[config.mk]
export PLATFORM = ihp-sg13g2
export DESIGN_NAME = fw_loader_flat
export DESIGN_NICKNAME = d
export VERILOG_FILES = /design/src/rtl/fw_loader_if.sv /design/src/rtl/fw_loader.sv /design/src/flat_wrapper.sv
export SDC_FILE = /design/constraint.sdc
export NUM_CORES = 1
export LEC_CHECK = 0
export BUFFER_PORTS_ARGS = -buffer_cell sg13g2_buf_4
export CORE_UTILIZATION = 39
export CTS_CLUSTER_SIZE = 6
export DETAILED_ROUTE_END_ITERATION = 16
export PLACE_DENSITY = 0.72
export SYNTH_ARGS = -nofsm -noshare
export SYNTH_HDL_FRONTEND = slang
export SYNTH_SLANG_ARGS = --single-unit
export TNS_END_PERCENT = 20
[constraint.sdc]
create_clock -name clk -period 2.7 [get_ports clk]
set_clock_uncertainty 0.1 [all_clocks]
set_input_delay 0.27 -clock clk [delete_from_list [all_inputs] [get_ports clk]]
set_output_delay 0.27 -clock clk [all_outputs]
set_load 0.02 [all_outputs]
[src/rtl/fw_loader_if.sv]
// Byte-stream input and memory write port of the boot-image loader.
interface fw_loader_if #(
  parameter int unsigned ADDR_WIDTH = 16,
  parameter int unsigned REG_WIDTH  = 8
);
  logic [REG_WIDTH-1:0]  in_data;
  logic                  in_valid;
  logic                  in_last;
  logic                  in_ready;
  logic [ADDR_WIDTH-1:0] mem_addr;
  logic [REG_WIDTH-1:0]  mem_dout;
  logic                  mem_we;

  // Loader side: consumes the stream and drives the memory write port.
  modport master (
    input  in_data, in_valid, in_last,
    output in_ready, mem_addr, mem_dout, mem_we
  );

  // Environment side: stream source and memory.
  modport slave (
    output in_data, in_valid, in_last,
    input  in_ready, mem_addr, mem_dout, mem_we
  );
endinterface

[src/rtl/fw_loader.sv]
// Streams a program image into memory at BASE_ADDR, writes the 6502 reset
// vector, then holds the CPU in reset for HOLD_CYCLES before releasing it.
module fw_loader #(
  parameter int unsigned           ADDR_WIDTH  = 16,
  parameter int unsigned           REG_WIDTH   = 8,
  parameter logic [ADDR_WIDTH-1:0] BASE_ADDR   = ADDR_WIDTH'(16'h0200),
  parameter int unsigned           MAX_SIZE    = 1024,
  parameter int unsigned           HOLD_CYCLES = 8
) (
  input  logic                  clk,
  input  logic                  reset_n,
  input  logic                  start,
  fw_loader_if.master           bus,
  output logic                  cpu_reset_n,
  output logic                  busy,
  output logic                  done,
  output logic                  error,
  output logic [ADDR_WIDTH-1:0] byte_count
);

  localparam int unsigned HOLD_W = $clog2(HOLD_CYCLES + 1);
  localparam logic [ADDR_WIDTH-1:0] VEC_LO_ADDR = ADDR_WIDTH'(16'hFFFC);
  localparam logic [ADDR_WIDTH-1:0] VEC_HI_ADDR = ADDR_WIDTH'(16'hFFFD);
  localparam logic [ADDR_WIDTH-1:0] LAST_COUNT  = ADDR_WIDTH'(MAX_SIZE);
  localparam logic [HOLD_W-1:0]     HOLD_LOAD   = HOLD_W'(HOLD_CYCLES);

  typedef enum logic [2:0] {
    S_IDLE, S_LOAD, S_VEC_LO, S_VEC_HI, S_HOLD, S_RUN, S_ERR
  } state_e;

  state_e                state_q, state_d;
  logic [ADDR_WIDTH-1:0] addr_q, addr_d;
  logic [REG_WIDTH-1:0]  dout_q, dout_d;
  logic                  we_q, we_d;
  logic [ADDR_WIDTH-1:0] count_q, count_d;
  logic [HOLD_W-1:0]     hold_q, hold_d;
  logic                  cpu_rst_n_q, cpu_rst_n_d;
  logic                  in_ready_q, in_ready_d;
  logic                  busy_q, busy_d;
  logic                  done_q, done_d;
  logic                  error_q, error_d;
  logic                  accept;

  assign accept = bus.in_valid && in_ready_q;

  always_ff @(posedge clk or negedge reset_n) begin
    if (!reset_n) begin
      state_q     <= S_IDLE;
      addr_q      <= '0;
      dout_q      <= '0;
      we_q        <= 1'b0;
      count_q     <= '0;
      hold_q      <= '0;
      cpu_rst_n_q <= 1'b0;
      in_ready_q  <= 1'b0;
      busy_q      <= 1'b0;
      done_q      <= 1'b0;
      error_q     <= 1'b0;
    end else begin
      state_q     <= state_d;
      addr_q      <= addr_d;
      dout_q      <= dout_d;
      we_q        <= we_d;
      count_q     <= count_d;
      hold_q      <= hold_d;
      cpu_rst_n_q <= cpu_rst_n_d;
      in_ready_q  <= in_ready_d;
      busy_q      <= busy_d;
      done_q      <= done_d;
      error_q     <= error_d;
    end
  end

  always_comb begin
    state_d     = state_q;
    addr_d      = addr_q;
    dout_d      = dout_q;
    we_d        = 1'b0;
    count_d     = count_q;
    hold_d      = hold_q;
    cpu_rst_n_d = 1'b0;

    case (state_q)
      S_IDLE, S_ERR: begin
        if (start) begin
          state_d = S_LOAD;
          count_d = '0;
        end
      end
      S_LOAD: begin
        if (accept) begin
          addr_d  = BASE_ADDR + count_q;
          dout_d  = bus.in_data;
          we_d    = 1'b1;
          count_d = count_q + ADDR_WIDTH'(1);
          // in_last wins over the size limit on the final permitted byte
          if (bus.in_last)                 state_d = S_VEC_LO;
          else if (count_d == LAST_COUNT)  state_d = S_ERR;
        end
      end
      S_VEC_LO: begin
        addr_d  = VEC_LO_ADDR;
        dout_d  = REG_WIDTH'(BASE_ADDR);
        we_d    = 1'b1;
        state_d = S_VEC_HI;
      end
      S_VEC_HI: begin
        addr_d  = VEC_HI_ADDR;
        dout_d  = REG_WIDTH'(BASE_ADDR >> 8);
        we_d    = 1'b1;
        hold_d  = HOLD_LOAD;
        state_d = S_HOLD;
      end
      S_HOLD: begin
        hold_d = hold_q - HOLD_W'(1);
        if (hold_q == HOLD_W'(1)) state_d = S_RUN;
      end
      S_RUN: begin
        // Release is registered one edge after entering RUN; a restart pulls it low at once
        if (start) begin
          state_d = S_LOAD;
          count_d = '0;
        end else begin
          cpu_rst_n_d = 1'b1;
        end
      end
      default: state_d = S_IDLE;
    endcase

    in_ready_d = (state_d == S_LOAD);
    busy_d     = (state_d == S_LOAD) || (state_d == S_VEC_LO) ||
                 (state_d == S_VEC_HI) || (state_d == S_HOLD);
    done_d     = (state_d == S_RUN);
    error_d    = (state_d == S_ERR);
  end

  assign bus.in_ready = in_ready_q;
  assign bus.mem_addr = addr_q;
  assign bus.mem_dout = dout_q;
  assign bus.mem_we   = we_q;
  assign cpu_reset_n  = cpu_rst_n_q;
  assign busy         = busy_q;
  assign done         = done_q;
  assign error        = error_q;
  assign byte_count   = count_q;

endmodule

[src/flat_wrapper.sv]
// flat-port wrapper written by rule: the top's interface ports become plain ports
module fw_loader_flat 
#(
  parameter int unsigned           ADDR_WIDTH  = 16,
  parameter int unsigned           REG_WIDTH   = 8,
  parameter logic [ADDR_WIDTH-1:0] BASE_ADDR   = ADDR_WIDTH'(16'h0200),
  parameter int unsigned           MAX_SIZE    = 1024,
  parameter int unsigned           HOLD_CYCLES = 8
)
  (clk, reset_n, start, cpu_reset_n, busy, done, error, byte_count, bus_in_data, bus_in_valid, bus_in_last, bus_in_ready, bus_mem_addr, bus_mem_dout, bus_mem_we);
  fw_loader_if #(.ADDR_WIDTH(ADDR_WIDTH), .REG_WIDTH(REG_WIDTH)) bus_i ();
  input  logic clk;
  input  logic reset_n;
  input  logic start;
  output logic cpu_reset_n;
  output logic busy;
  output logic done;
  output logic error;
  output logic [ADDR_WIDTH-1:0] byte_count;
  input wire logic [$bits(bus_i.in_data)-1:0] bus_in_data;
  input wire logic [$bits(bus_i.in_valid)-1:0] bus_in_valid;
  input wire logic [$bits(bus_i.in_last)-1:0] bus_in_last;
  output wire logic [$bits(bus_i.in_ready)-1:0] bus_in_ready;
  output wire logic [$bits(bus_i.mem_addr)-1:0] bus_mem_addr;
  output wire logic [$bits(bus_i.mem_dout)-1:0] bus_mem_dout;
  output wire logic [$bits(bus_i.mem_we)-1:0] bus_mem_we;
  assign bus_i.in_data = bus_in_data;
  assign bus_i.in_valid = bus_in_valid;
  assign bus_i.in_last = bus_in_last;
  assign bus_in_ready = bus_i.in_ready;
  assign bus_mem_addr = bus_i.mem_addr;
  assign bus_mem_dout = bus_i.mem_dout;
  assign bus_mem_we = bus_i.mem_we;
  fw_loader #(.ADDR_WIDTH(ADDR_WIDTH), .REG_WIDTH(REG_WIDTH), .BASE_ADDR(BASE_ADDR), .MAX_SIZE(MAX_SIZE), .HOLD_CYCLES(HOLD_CYCLES)) u_core (.clk(clk), .reset_n(reset_n), .start(start), .bus(bus_i), .cpu_reset_n(cpu_reset_n), .busy(busy), .done(done), .error(error), .byte_count(byte_count));
endmodule
==> Word level (Yosys, flattened, before mapping) <==
Cells that the tools add are included.
{ "totals": {"latch_bits": 0, "ramBits": 0, "in_bits": 13, "elab_cells": 60, "output_inout_bits": 46, "ff_bits": 53, "n_memories": 0, "romBits": 0} }
{ "op_classes": {"n_reduce_logical": 12, "n_addsub": 3, "n_eq_ne": 16, "n_div": 0, "mul": 0, "n_bitwise": 0, "shifts": 0, "n_mux": 18, "magnitude_cmp": 0} }
{ "ops": {"columns": ["operator", "n"], "rows": [
  ["16-bit 2-to-1 mux", 3],
  ["16-bit case mux with 3 select lines", 1],
  ["16-bit case mux with 2 select lines", 1],
  ["8-bit case mux with 3 select lines", 1],
  ["3-bit == test, second input constant", 6],
  ["10-bit by 16-bit adder with 16-bit output, first input constant", 1],
  ["16-bit by 1-bit adder with 16-bit output, second input constant", 1],
  ["16-bit by 11-bit == test with 1-bit output, second input constant", 1],
  ["3-bit 2-to-1 mux", 5],
  ["3-bit case mux with 5 select lines", 1],
  ["3-bit by 2-bit == test with 1-bit output, second input constant", 4],
  ["8-bit 2-to-1 mux", 1],
  ["4-bit case mux with 2 select lines", 1],
  ["3-bit by 1-bit == test with 1-bit output, second input constant", 2],
  ["4-bit by 1-bit == test with 1-bit output, second input constant", 1],
  ["2-bit by 1-bit != test with 1-bit output, second input constant", 2],
  ["2-bit nonzero test", 2],
  ["4-bit by 1-bit subtractor with 4-bit output, second input constant", 1],
  ["3-bit zero test", 1],
  ["1-bit logical OR", 3],
  ["1-bit 2-to-1 mux", 3],
  ["3-bit AND reduction", 1],
  ["3-bit nonzero test", 1],
  ["3-bit OR reduction", 1],
  ["other kinds (4)", 4]
]} }

==> Logic depth before layout (Yosys ltp) <==
{ "depth": {"depth_word": 10, "mapped_depth": 9, "mapped_depth_nobuf": 6} }

==> Worst setup path after synthesis <==
No wires, ideal clock.
{ "synth_path": {"path_type": "flip-flop to flip-flop", "start": "register u_core.count_q[11], in the netlist u_core.byte_count[11]", "end": "register u_core.done_q, in the netlist u_core.done", "arrival_ps": 1344, "setup_ps": 118, "stages_incl_launch_ff": 8, "required_time_ps": 2482, "slack_ps": 1138, "cell_sequence": "dfrbpq_1 -> and4_1 -> and2_1 -> buf_4 -> a21o_1 -> nand4_1 -> a221oi_1 -> and2_1"} }
{ "synth_via": {"elab_chain_cells": 7} }
{ "synth_lines": {"columns": ["element", "line", "rtl"], "rows": [
  ["from (decl)", "fw_loader.sv:35", "logic [ADDR_WIDTH-1:0] count_q, count_d;"],
  ["from (signal assigned)", "fw_loader.sv:64", "count_q <= count_d;"],
  ["16-bit by 1-bit adder with 16-bit output", "fw_loader.sv:95", "count_d = count_q + ADDR_WIDTH'(1);"],
  ["16-bit by 11-bit == test with 1-bit output", "fw_loader.sv:98", "else if (count_d == LAST_COUNT) state_d = S_ERR;"],
  ["3-bit 2-to-1 mux", "fw_loader.sv:98", null],
  ["3-bit 2-to-1 mux", "fw_loader.sv:97", "if (bus.in_last) state_d = S_VEC_LO;"],
  ["3-bit 2-to-1 mux", "fw_loader.sv:91", "if (accept) begin"],
  ["3-bit case mux with 5 select lines", "fw_loader.sv:83", "case (state_q)"],
  ["named net u_core.state_d[2]", "fw_loader.sv:31", "state_e state_q, state_d;"],
  ["3-bit == test", "fw_loader.sv:133", "done_d = (state_d == S_RUN);"],
  ["named net u_core.done_d", "fw_loader.sv:40", "logic done_q, done_d;"],
  ["to (signal assigned)", "fw_loader.sv:69", "done_q <= done_d;"],
  ["to (decl)", "fw_loader.sv:40", null]
]} }
The timed path passes the listed nets, and every way through them passes these cells.
A chain may end at the register's enable or synchronous reset.

==> Final worst setup path <==
{ "layout_path": {"start": "register u_core.count_q[10], in the netlist u_core.byte_count[10]", "end": "register u_core.done_q, in the netlist u_core.done"} }
Same word-level chain as after synthesis.

==> reports/results.ini <==
[status]
status=complete, no violations

[global_routing]
grt_pass1_vias=2307
antenna_found_initial=0
grt-ovfl-total=0
track_usage=0.06016
grt_pass1_wl_mm=14.63
grt_start_max_net_pins=9

[floorplanning]
fp.dieH_um=145.9
die-area_um2=21280
core_area_um2=11680
tap_cells=0
fp.dieW_um=145.9
rows=28
start_util=0.4104
io_pins=59

[logic_synthesis]
synth_warnings=1
ys_ff_latch=53
yosysUniqueCellTypes=30
synthCells=297
synth_area_per_cell_um2=16.15
synth-seq-area-share=0.5415
syn_area_um2=4795
synth.area.top_cells=dfrbpq_1 54%, a22oi_1 5.9%, o21ai_1 5.7%
synth_nets=310
synth.top_cell.area_share=0.5415
synth_top_cell_by_area=dfrbpq_1
yosys_most_used_dff=dfrbpq_1

[finish]
diodes=0
areaGrowthSynthToFinish_pct=21.19
drive_above_1_share=0.1852
final_area_um2=5812
nFillCells=690
fin_nets=390

[place]
gp_congestion=0.4937
portBuffers=58
pre_cts_slack_ns=0.9471
placed_area_um2=5665
hpwl_mm=7.159

[route]
routedWlPerCell_um=24.13
drt_wl_total_mm=9.120
post_drt_via_cell_ratio=5.992
num_vias=2265
firstDrtPassIters=4
drc=0
drt_iter0_markers=112
postRouteAntennaNets=0

[clock_tree]
clk_pin_slew_ns=0.05
cts_setup_buffers=0
cts.path.max_buffers=2
htreeDepth=3
cts.repair.resized=0
cts_hold_buf=0
clk_latency_ns=0.22
cts_tree=done
cts_root_buf=buf_4
numClockSinks=53
cts-buffers-inserted=9

[timing]
tightestPinTransition_ns=0.2969
period_share=0.6489
drv_slew=0
fanout_violations=0
clock.fmax_ghz=0.5708
grt_setup_unrepaired=no
fin_ws_ns=0.9481
finalHoldViolCount=0
relSlewSlack=0.8816
tns_ns=0
finalSetupViolations=0
layout_min_cycle_time_ns=1.752

[setup_path]
worstPathMaxFanout=8
slowest_stage=dfrbpq_1
worst_setup_path_start_kind=register
endpoint_kind=register
slowest_delay_ns=0.28
worstPathRequired_ns=2.71
path_cells=and4_1 -> and2_1 -> a21o_1 -> nand4_1 -> a221oi_1 -> and2_1
cp.arrival_ns=1.76
crit_type=register to register
crit_path_frequent_cell=and2_1

[power]
p_leak_nw=397.7
irDropWorstVdd_mv=11.56
fin_total_pwr_mw=2.606
power_density_nw_per_um2=448.4

[min_path]
hp-class=input pin to register

[run]
max-cap-violations=0

## flip-flops by register name, indices dropped and copies added, names as in the netlist
name / count
u_core.bus.mem_addr: 16
u_core.byte_count: 16
u_core.bus.mem_dout: 8
u_core.hold_q: 4
u_core.state_q: 3
u_core.bus.in_ready: 1
u_core.bus.mem_we: 1
u_core.busy: 1
u_core.cpu_reset_n: 1
u_core.done: 1
u_core.error: 1
## power by group
| group | switching (mW) | internal, mW | total (mW) |
|---|---|---|---|
| logic | 0.489 | 0.363 | 0.852 |
| clock network | 0.164 | 0.126 | 0.291 |
| registers | 0.0954 | 1.37 | 1.46 |
| total | 0.749 | 1.86 | 2.61 |
## area by class of cell
class                           count  area (um2)  area share
Sequential cell                    53        2596      0.4468
Timing Repair Buffer               85        1038      0.1786
Clock inverter                      3       16.33    0.002810
Inverter                           38       206.8     0.03559
Multi-Input combinational cell    190        1823      0.3138
Clock buffer                        9       130.6     0.02248
## cells in the mapped netlist (6+ instances only)
cell type and n:
nor3_1 6, nor2_1 23, nand2_1 24, and2_1 7
a21oi_1 24, nand3_1 12, inv_1 38, buf_1 10
o21ai_1 30, xnor2_1 8, dfrbpq_1 53, a22oi_1 26
## metal layers
layer	part of all wire	global-route usage	vias up	routed length, um
Metal4	0.023	0	0	208
Metal2	0.52	0.1502	1024	4759
Metal1	-	-	1205	-
Metal3	0.46	0.09679	36	4152
Metal5	0	0	-	0
## cell usage in the layout, fill, tap and decap left out, drive strengths merged, types with 2 or more instances in the layout
| cell | instances |
|---|---|
| buf | 94 |
| dfrbpq | 53 |
| inv | 41 |
| o21ai | 30 |
| a22oi | 26 |
| nand2 | 24 |
| a21oi | 24 |
| nor2 | 24 |
| nand3 | 12 |
| xnor2 | 8 |
| and2 | 7 |
| nor3 | 7 |
| nand2b | 5 |
| a21o | 4 |
| nand4 | 3 |
| or2 | 3 |
| and4 | 2 |
| and3 | 2 |
| xor2 | 2 |
| nor4 | 2 |
## worst max-delay path: cells and delay by family, from the launching register on
kind               cells  cell delay [ns]
DFF                    1             0.28
AOI/OAI and AO/OA      2             0.41
and+or+nand+nor        4             0.85
## cell families (layout without fill, tap and decap cells)
family	after synthesis	in the layout	share of synthesized area
flip-flops	53	53	0.5415
AO/OA/AOI/OAI	85	85	0.1746
multiplexers	1	1	0.003784
buffers and inverters	54	135	0.07834
XOR/XNOR	10	10	0.03027
AND/OR/NAND/NOR	94	94	0.1714
## worst paths after layout
check,start,to,slack (ns),depth (start not counted)
max in group asynchronous,reset_n,u_core.bus.mem_dout[2],1.68,4
setup reg to reg,u_core.byte_count[10],u_core.done,0.95,6
min in group asynchronous,reset_n,u_core.hold_q[0],0.13,1
hold reg to reg,u_core.bus.mem_addr[6],u_core.bus.mem_addr[6],0.19,2
hold / removal,start,u_core.cpu_reset_n,0.1,2
setup / recovery,u_core.byte_count[10],u_core.done,0.95,6
## stage by stage
stage	std cells	utilization	hold WS, ns
final	378	0.4974	0.09851
after CTS	378	0.4974	0.08320
after global placement	366	0.4848	0.1769
after detailed placement	366	0.4848	0.1809
after floorplan	297	-	0.2058
after global routing	378	0.4974	0.08062
(Power assumes the default switching activity.)
